==> config.mk <==
export PLATFORM = asap7
export DESIGN_NAME = rom_line_buffer_flat
export DESIGN_NICKNAME = d
export VERILOG_FILES = /design/src/rtl/rom_line_buffer_if.sv /design/src/rtl/rom_line_buffer.sv /design/src/flat_wrapper.sv
export SDC_FILE = /design/constraint.sdc
export NUM_CORES = 1
export LEC_CHECK = 0
export ABC_CLOCK_PERIOD_IN_PS = 320
export BUFFER_PORTS_ARGS = -buffer_cell BUFx2_ASAP7_75t_R
export CAP_MARGIN = 20
export CORE_MARGIN = 1
export CORE_UTILIZATION = 58
export CORNER = TC
export DETAILED_ROUTE_END_ITERATION = 8
export PLACE_DENSITY = 0.86
export SYNTH_ARGS = -nofsm -noshare
export SYNTH_HDL_FRONTEND = slang
export SYNTH_SLANG_ARGS = --single-unit
==> constraint.sdc <==
# times in ps, capacitances in fF
create_clock -name clk -period 320 [get_ports clk]
set_clock_uncertainty 20 [all_clocks]
set_input_delay 16 -clock clk [delete_from_list [all_inputs] [get_ports clk]]
set_output_delay 16 -clock clk [all_outputs]
set_load 1 [all_outputs]
==> src/rtl/rom_line_buffer_if.sv <==
// Request/response and Wishbone signal bundle for rom_line_buffer.
// slave: the line buffer side; master: the bus FSM / flash side.
interface rom_line_buffer_if #(
  parameter int ADDR_W = 22
);
  logic              i_inv;
  logic              req_valid;
  logic              req_ready;
  logic [ADDR_W-1:0] req_addr;
  logic              req_burst;
  logic              rsp_valid;
  logic [31:0]       rsp_data;
  logic              rsp_last;
  logic              rsp_err;
  logic              o_wb_cyc;
  logic              o_wb_stb;
  logic [ADDR_W-1:0] o_wb_addr;
  logic [3:0]        o_wb_sel;
  logic              i_wb_stall;
  logic              i_wb_ack;
  logic [31:0]       i_wb_data;

  modport slave (
    input  i_inv, req_valid, req_addr, req_burst,
    input  i_wb_stall, i_wb_ack, i_wb_data,
    output req_ready, rsp_valid, rsp_data,
    output rsp_last, rsp_err,
    output o_wb_cyc, o_wb_stb, o_wb_addr, o_wb_sel
  );

  modport master (
    output i_inv, req_valid, req_addr, req_burst,
    output i_wb_stall, i_wb_ack, i_wb_data,
    input  req_ready, rsp_valid, rsp_data,
    input  rsp_last, rsp_err,
    input  o_wb_cyc, o_wb_stb, o_wb_addr, o_wb_sel
  );
endinterface

==> src/rtl/rom_line_buffer.sv <==
// One-line (4 x 32-bit) ROM read buffer in front of an SPI flash reader.
// Ports: clk, rst (async, active-low), bus (req/rsp + Wishbone, slave).
module rom_line_buffer #(
  parameter int ADDR_W  = 22,
  parameter int TIMEOUT = 1023
) (
  input logic              clk,
  input logic              rst,
  rom_line_buffer_if.slave bus
);
  localparam int TW = $clog2(TIMEOUT + 1);

  typedef enum logic [2:0] {
    IDLE, HIT, STB, WAIT, FEND, ERR
  } state_t;

  state_t            state;
  state_t            nxt;
  logic [ADDR_W-3:0] tag;
  logic [1:0]        w;
  logic [1:0]        cnt;
  logic [1:0]        word;
  logic              burst;
  logic              line_valid;
  logic              inv_seen;
  logic [TW-1:0]     tmo;
  logic [31:0]       lbuf [4];
  logic              fwd_valid;
  logic              fwd_last;
  logic [31:0]       fwd_data;
  logic              accept;
  logic              hit;
  logic              taken;
  logic              acked;
  logic              tmo_hit;

  assign word    = w + cnt;
  assign accept  = bus.req_valid && state == IDLE;
  assign hit     = line_valid && !bus.i_inv &&
                   tag == bus.req_addr[ADDR_W-1:2];
  assign taken   = state == STB && !bus.i_wb_stall;
  assign acked   = state == WAIT && bus.i_wb_ack;
  assign tmo_hit = state == WAIT && !bus.i_wb_ack &&
                   tmo == TW'(TIMEOUT - 1);

  always_ff @(posedge clk or negedge rst) begin
    if (!rst) state <= IDLE;
    else      state <= nxt;
  end

  always_comb begin
    nxt = state;
    unique case (state)
      IDLE: if (accept) nxt = hit ? HIT : STB;
      HIT:  if (!burst || cnt == 2'd3) nxt = IDLE;
      STB:  if (taken) nxt = WAIT;
      WAIT: begin
        if (acked)        nxt = (cnt == 2'd3) ? FEND : STB;
        else if (tmo_hit) nxt = ERR;
      end
      FEND: nxt = IDLE;
      ERR:  nxt = IDLE;
      default: nxt = IDLE;
    endcase
  end

  always_comb begin
    bus.req_ready = state == IDLE;
    bus.o_wb_cyc  = state == STB || state == WAIT;
    bus.o_wb_stb  = state == STB;
    bus.o_wb_sel  = (state == STB) ? 4'hF : 4'h0;
    bus.o_wb_addr = (state == STB || state == WAIT) ?
                    {tag, word} : '0;
    bus.rsp_valid = fwd_valid;
    bus.rsp_data  = fwd_valid ? fwd_data : '0;
    bus.rsp_last  = fwd_valid && fwd_last;
    bus.rsp_err   = 1'b0;
    if (state == HIT) begin
      bus.rsp_valid = 1'b1;
      bus.rsp_data  = lbuf[word];
      bus.rsp_last  = !burst || cnt == 2'd3;
    end
    if (state == ERR) begin
      bus.rsp_valid = 1'b1;
      bus.rsp_data  = 32'hFFFF_FFFF;
      bus.rsp_last  = 1'b1;
      bus.rsp_err   = 1'b1;
    end
  end

  always_ff @(posedge clk or negedge rst) begin
    if (!rst) begin
      tag        <= '0;
      w          <= '0;
      cnt        <= '0;
      burst      <= 1'b0;
      line_valid <= 1'b0;
      inv_seen   <= 1'b0;
      tmo        <= '0;
      fwd_valid  <= 1'b0;
      fwd_last   <= 1'b0;
      fwd_data   <= '0;
      for (int i = 0; i < 4; i++) lbuf[i] <= '0;
    end else begin
      fwd_valid <= 1'b0;
      fwd_last  <= 1'b0;
      if (accept) begin
        tag   <= bus.req_addr[ADDR_W-1:2];
        w     <= bus.req_addr[1:0];
        burst <= bus.req_burst;
        cnt   <= '0;
      end else if (state == HIT || acked) begin
        cnt <= cnt + 2'd1;
      end
      if (taken)             tmo <= '0;
      else if (state == WAIT) tmo <= tmo + TW'(1);
      if (acked) begin
        lbuf[word] <= bus.i_wb_data;
        fwd_data   <= bus.i_wb_data;
        // single reads forward only the critical word
        fwd_valid  <= burst || cnt == 2'd0;
        fwd_last   <= burst ? cnt == 2'd3 : cnt == 2'd0;
      end
      // an invalidate racing the accept is already a miss;
      // the fill that follows fetches fresh data
      if (accept)
        inv_seen <= 1'b0;
      else if (bus.o_wb_cyc && bus.i_inv)
        inv_seen <= 1'b1;
      if (acked && cnt == 2'd3)
        line_valid <= !(inv_seen || bus.i_inv);
      else if (bus.i_inv || (accept && !hit))
        line_valid <= 1'b0;
    end
  end
endmodule

==> src/flat_wrapper.sv <==
// flat-port wrapper written by rule: the top's interface ports become plain ports
module rom_line_buffer_flat 
#(
  parameter int ADDR_W  = 22,
  parameter int TIMEOUT = 1023
)
  (clk, rst, bus_i_inv, bus_req_valid, bus_req_addr, bus_req_burst, bus_i_wb_stall, bus_i_wb_ack, bus_i_wb_data, bus_req_ready, bus_rsp_valid, bus_rsp_data, bus_rsp_last, bus_rsp_err, bus_o_wb_cyc, bus_o_wb_stb, bus_o_wb_addr, bus_o_wb_sel);
  rom_line_buffer_if #(.ADDR_W(ADDR_W)) bus_i ();
  input logic clk;
  input logic rst;
  input wire logic [$bits(bus_i.i_inv)-1:0] bus_i_inv;
  input wire logic [$bits(bus_i.req_valid)-1:0] bus_req_valid;
  input wire logic [$bits(bus_i.req_addr)-1:0] bus_req_addr;
  input wire logic [$bits(bus_i.req_burst)-1:0] bus_req_burst;
  input wire logic [$bits(bus_i.i_wb_stall)-1:0] bus_i_wb_stall;
  input wire logic [$bits(bus_i.i_wb_ack)-1:0] bus_i_wb_ack;
  input wire logic [$bits(bus_i.i_wb_data)-1:0] bus_i_wb_data;
  output wire logic [$bits(bus_i.req_ready)-1:0] bus_req_ready;
  output wire logic [$bits(bus_i.rsp_valid)-1:0] bus_rsp_valid;
  output wire logic [$bits(bus_i.rsp_data)-1:0] bus_rsp_data;
  output wire logic [$bits(bus_i.rsp_last)-1:0] bus_rsp_last;
  output wire logic [$bits(bus_i.rsp_err)-1:0] bus_rsp_err;
  output wire logic [$bits(bus_i.o_wb_cyc)-1:0] bus_o_wb_cyc;
  output wire logic [$bits(bus_i.o_wb_stb)-1:0] bus_o_wb_stb;
  output wire logic [$bits(bus_i.o_wb_addr)-1:0] bus_o_wb_addr;
  output wire logic [$bits(bus_i.o_wb_sel)-1:0] bus_o_wb_sel;
  assign bus_i.i_inv = bus_i_inv;
  assign bus_i.req_valid = bus_req_valid;
  assign bus_i.req_addr = bus_req_addr;
  assign bus_i.req_burst = bus_req_burst;
  assign bus_i.i_wb_stall = bus_i_wb_stall;
  assign bus_i.i_wb_ack = bus_i_wb_ack;
  assign bus_i.i_wb_data = bus_i_wb_data;
  assign bus_req_ready = bus_i.req_ready;
  assign bus_rsp_valid = bus_i.rsp_valid;
  assign bus_rsp_data = bus_i.rsp_data;
  assign bus_rsp_last = bus_i.rsp_last;
  assign bus_rsp_err = bus_i.rsp_err;
  assign bus_o_wb_cyc = bus_i.o_wb_cyc;
  assign bus_o_wb_stb = bus_i.o_wb_stb;
  assign bus_o_wb_addr = bus_i.o_wb_addr;
  assign bus_o_wb_sel = bus_i.o_wb_sel;
  rom_line_buffer #(.ADDR_W(ADDR_W), .TIMEOUT(TIMEOUT)) u_core (.clk(clk), .rst(rst), .bus(bus_i));
endmodule
* Word-level counts from Yosys, hierarchy flattened
Index checks and enable logic that the tools add are counted.
** Storage, ports and cells
- Register bits :: 202
- Output and inout port bits :: 64
- Logic and storage cells :: 98
** Operators by class
- Add/subtract/negate cells :: 3
- Order comparisons :: 2
- Equal/unequal tests :: 11
- Multiplexer cells :: 35
- Bitwise operators :: 1
- Reduce and logical (&&, ||, !) cells :: 31
** Operator list (number)
- $mux 32 :: 6
- $bwmux 128 :: 1
- $bmux 32 s2 :: 1
- $demux 32 s2 :: 1
- $mux 22 :: 1
- $eq 20x20->1 :: 1
- $mux 10 :: 2
- $mux 3 :: 6
- $logic_and 1x1->1 :: 12
- $mux 1 :: 12
- $pmux 3 s4 :: 1
- $add 10x1->10 const B :: 1
- $eq 10x10->1 const B :: 1
- $reduce_bool 2->1 :: 4
- $eq 3x2->1 const B :: 2
- $logic_not 1->1 :: 6
- $logic_or 1x1->1 :: 6
- $mux 2 :: 3
- $ne 2x1->1 const B :: 3
- $mux 4 :: 1
- $reduce_and 4->1 :: 1
- $eq 3x1->1 const B :: 1
- $eq 3x3->1 const B :: 1
- $ge 3x3->1 const B :: 1
- 8 further kinds :: 8

* Depth between registers and ports, before layout
- Depth in word-level cells :: 8
- Depth in mapped cells :: 8

* Worst setup path before layout
OpenSTA, ideal clock, no wires.
- Path kind :: register -> register
- Start :: register u_core.state[0]
- End :: register u_core.lbuf[68] (netlist name)
- Data arrival time :: 274.4 ps
- Required time :: 291.5 ps
- Path slack :: 17.1 ps
- Stages on the path, launching flop included :: 9
- Path buffers :: 3
- Cell sequence :: DFFASRHQNx1 -> INVx2 -> AND4x1 -> BUFx3 -> AND3x1 -> BUFx5 -> BUFx6f -> NOR2x1 -> AO21x1
** On the way
- Word-level cells in the longest chain between the ends :: 2
** Ends and longest elaborated chain
- from (decl) :: RTL line rom_line_buffer.sv:17 : state_t state;
- from (signal assigned) :: RTL line rom_line_buffer.sv:48 : else state <= nxt;
- $eq 3x2->1 :: RTL line rom_line_buffer.sv:42 : assign acked = state == WAIT && bus.i_wb_ack;
- $logic_and 1x1->1 :: RTL line rom_line_buffer.sv:42
- to (signal, indexed assignment) :: RTL line rom_line_buffer.sv:118 : lbuf[word] <= bus.i_wb_data;
- to (decl) :: RTL line rom_line_buffer.sv:27 : logic [31:0] lbuf [4];
No other way between the ends.
A chain may end at the register's enable or synchronous reset.

* Final worst setup path
- Start :: register u_core.w[1]
- End :: output bus_rsp_data[23]
** On the way
- Word-level cells in the longest chain between the ends :: 7
** Ends and longest elaborated chain
- from (decl) :: RTL line rom_line_buffer.sv:20 : logic [1:0] w;
- from (signal assigned) :: RTL line rom_line_buffer.sv:109 : w <= bus.req_addr[1:0];
- $add 2x2->2 :: RTL line rom_line_buffer.sv:37 : assign word = w + cnt;
- $not 2->3 (implied by the code) :: RTL line rom_line_buffer.sv:80 : bus.rsp_data = lbuf[word];
- $bmux 32 s2 :: RTL line rom_line_buffer.sv:80
- $mux 32 (implied by the code) (2 in series) :: RTL line rom_line_buffer.sv:80
- $mux 32 :: RTL line rom_line_buffer.sv:78 : if (state == HIT) begin
- $mux 32 :: RTL line rom_line_buffer.sv:83 : if (state == ERR) begin
- to (decl) :: RTL line flat_wrapper.sv:20 : output wire logic [$bits(bus_i.rsp_data)-1:0] bus_rsp_data;
No other way between the ends. The select of a mux whose other input is x is not followed.

==> flow_summary.toml <==
[synthesis]
ys_async_sr_fraction_pct = 100
yosys.area_share.adder_pct = 0
synth_comb_area_leader = "simple AND/OR/NAND/NOR gates"
synth-simple-area-share_pct = 22.8
ys.flop_type = "DFFASRHQNx1"
yosysMostFrequentCell = "NOR2x1"
synth_area_sq_um = 157
synth_cells = 1038
yosysSeqAreaShare_pct = 48.7
synth_xor_area_share_pct = 2.87
yosys_warnings = 1
synth-seq-cells = 202
synth.top_cell.area_share_pct = 48.7
syn_area_per_cell_sq_um = 0.151
yosysUniqueCellTypes = 36
synthTopCellsByCount = "227 x NOR2x1, 202 x DFFASRHQNx1, 199 x AO21x1"
yosys-top-cells-area = "DFFASRHQNx1 49%, NOR2x1 13%, AO21x1 11%, AND2x2 4.8%, AOI21x1 3.3%"
yosysTopAreaCell = "DFFASRHQNx1"
synth_compound_area_share_pct = 20.1

[sta]
rsz0062_at_grt = "yes"
setup_viol_count_final = 72
period_minus_slack_ps = 423
relSlewSlack_pct = 44.1
worst_slack_ps = -103
slew_viol_final = 0
finalHoldViolCount = 0
max_freq_mhz = 2360
fin_crit_sh_pct = 132
hold_ws_ps = 0.655
worst_slew_pin_slew_ps = 179

[drt]
drt_iter0_drc = 334
avgViaCountPerCell = 6.90
drt_pass1_iterations = 4
m3_length_microns = 2100
antenna_left = 0
wirelength_m2_microns = 1150
wl_microns = 3860
dr_total_vias = 12600
wl_m4_microns = 489
drc = 0
routedWlPerCell_microns = 2.11

[power_and_ir_drop]
p_sw_mw = 1.97
p_clk_share_pct = 12.7
power.density_nw_per_um2 = 24900
pwr-share-comb_pct = 56.8
sw_frac_of_total_pct = 37.3
p_leak_nw = 152
seq_power_share_pct = 30.5
ir_worst_vdd_v = 0.0141
internal-power_mw = 3.31

[global_route]
grt.overflow.total = 0
grt_start_max_net_pins = 92
grt_pass1_vias = 12000
grt_pass1_wl_microns = 6100
grt_util_all_layers_pct = 13.5

[cts]
clockBufferDepth = 3
clkLatencyLatePin_ps = 99
cts.sinks = 202
cts_tree = "built"
cts.reportedPaths.clkPinSlew_ps = 16
cts-root-buf = "BUFx4"
htreeDepth = 1
numCtsBuffers = 25

[run_status]
status = "finished, violations left"
violations = "setup timing"

[finish]
n_antenna_cell = 0
drive_gt1_share_pct = 43.9
instances_no_fill = 1829
layout.nets = 1751
final_core_util_pct = 79.6
syn2layout_area_growth_pct = 34.7

[die]
io_pins = 125
rows = 60
dieArea_sq_um = 341
die_y_microns = 18.5
core_area_sq_um = 266
die_x_microns = 18.5
initial_utilization_pct = 59.1

[worst_setup_path]
reg2regPathDepth = 8
r2r_setup_slack_ps = -15
crit_required_ps = 284
path_class = "reg2out"
crit_path_end = "bus_rsp_data[23]"
crit_path_start_kind = "flop"
critPathMaxFanout = 18
r2r-start = "u_core.cnt[1]$_DFFE_PN0P_"
r2r_end = "u_core.lbuf[40]$_DFFE_PN0P_"
cp.arrival_ps = 387
end_kind = "primary output"
crit_start = "u_core.w[1]$_DFFE_PN0P_"

[placed_design]
port_buffers = 124
dp.cells = 1453
dp_hpwl_microns = 2230
place_congestion = 0.580

[run]
maxCapViolations = 0

[worst_hold_path]
min_path_type = "in2async"
==> cell families after synthesis <==
logic type             Yosys count
AO/OA/AOI/OAI                  309
XOR/XNOR                        28
buffers and inverters           95
flip-flops                     202
other                            1
AND/OR/NAND/NOR                403
==> routing by layer <==
metal  up-vias  part of all wire, %  track usage [%]
M1        4619                    -                -
M2        6813                   30             29.5
M3        1059                   54             30.6
M4         128                   13             2.63
M5           0                  3.1             2.82
M6           0                    0                0
M7           -                    0                0
==> stage by stage <==
| step | TNS, ps | power (mW) | setup slack [ps] | cell area, sq um |
|---|---|---|---|---|
| after global placement | 0 | 4.20 | 5.20 | 177 |
| after CTS | -3396 | 5.11 | -103 | 209 |
| final | -3610 | 5.28 | -103 | 212 |
| after global routing | -4575 | 5.43 | -117 | 212 |
| after detailed placement | 0 | 4.24 | 0.586 | 177 |
| after floorplan | 0 | 3.76 | 17.1 | 166 |
==> sequential cells by signal, indices dropped and copies added, names as in the netlist <==
name and count:
u_core.lbuf 128, u_core.burst 1, u_core.tmo 10, u_core.inv_seen 1, u_core.fwd_valid 1, u_core.fwd_last 1, u_core.state 3, u_core.w 2
u_core.line_valid 1, u_core.tag 20, u_core.cnt 2, u_core.fwd_data 32
==> cell usage in the layout (no fill, tap or decap), types with 5 or more instances in the layout <==
cell / synthesis / routed
BUFx2: 38 / 394
NOR2x1: 227 / 212
DFFASRHQNx1: 202 / 202
TIEHIx1: 1 / 202
AO21x1: 199 / 199
AND2x2: 87 / 86
BUFx3: 23 / 86
AOI21x1: 44 / 44
BUFx8: 0 / 32
OR3x1: 28 / 27
XOR2x2: 22 / 22
OA222x2: 19 / 19
BUFx6f: 13 / 19
NOR2x2: 0 / 15
OA21x2: 15 / 15
AND3x1: 17 / 12
NAND2x1: 15 / 12
OA211x2: 12 / 12
OAI21x1: 11 / 11
AND4x1: 11 / 10
INVx1: 12 / 9
OR4x1: 8 / 8
BUFx10: 0 / 7
XNOR2x2: 5 / 5
BUFx12f: 3 / 5
==> worst min path at each step <==
stage                     cells past startpoint                            to      startpoint  slack (ps)
after CTS                                     7     u_core.tmo[6]$_DFFE_PN0P_  bus_i_wb_stall           1
after detailed placement                      1  u_core.lbuf[122]$_DFFE_PN0P_             rst           9
after global placement                        1  u_core.lbuf[122]$_DFFE_PN0P_             rst           8
after global routing                          6  u_core.lbuf[122]$_DFFE_PN0P_             rst           2
final                                         6  u_core.lbuf[122]$_DFFE_PN0P_             rst         0.7
after floorplan                               0      u_core.burst$_DFFE_PN0P_             rst         -25
==> power by group through the flow <==
stage / clock (mW) / combinational [mW] / sequential (mW)
after floorplan: 0 / 2.19 / 1.57
after global placement: 0 / 2.60 / 1.60
after detailed placement: 0 / 2.63 / 1.61
after CTS: 0.667 / 2.85 / 1.60
after global routing: 0.693 / 3.11 / 1.63
final: 0.670 / 3.00 / 1.61
==> worst max-delay path, stage by stage (launching register included) <==
cell	delay, ps
DFFASRHQNx1	74
XNOR2x2	39
XNOR2x2	48
BUFx6f	31
AND2x2	26
AOI21x1	13
OA222x2	34
BUFx2	19
==> final cells by class <==
cell class,count,area (sq um)
Fill cell,1030,54.3
Inverter,13,0.627
Timing Repair Buffer,506,41.8
Multi-Input combinational cell,740,73.2
Clock buffer,44,6.69
Tap cell,120,3.50
Clock inverter,2,0.423
Sequential cell,202,76.6
Tie cell,202,8.84
==> timing repair <==
action / CTS / global route
hold buffers: 304 / 1
setup buffers: 11 / 12
pin swaps: 4 / 11
gates cloned: 1 / 1
setup endpoints to repair: 57 / 174
endpoints found under the hold margin: 404 / 1
gates resized for setup: 63 / 44
No activity file was read; power rests on OpenSTA's default activity.
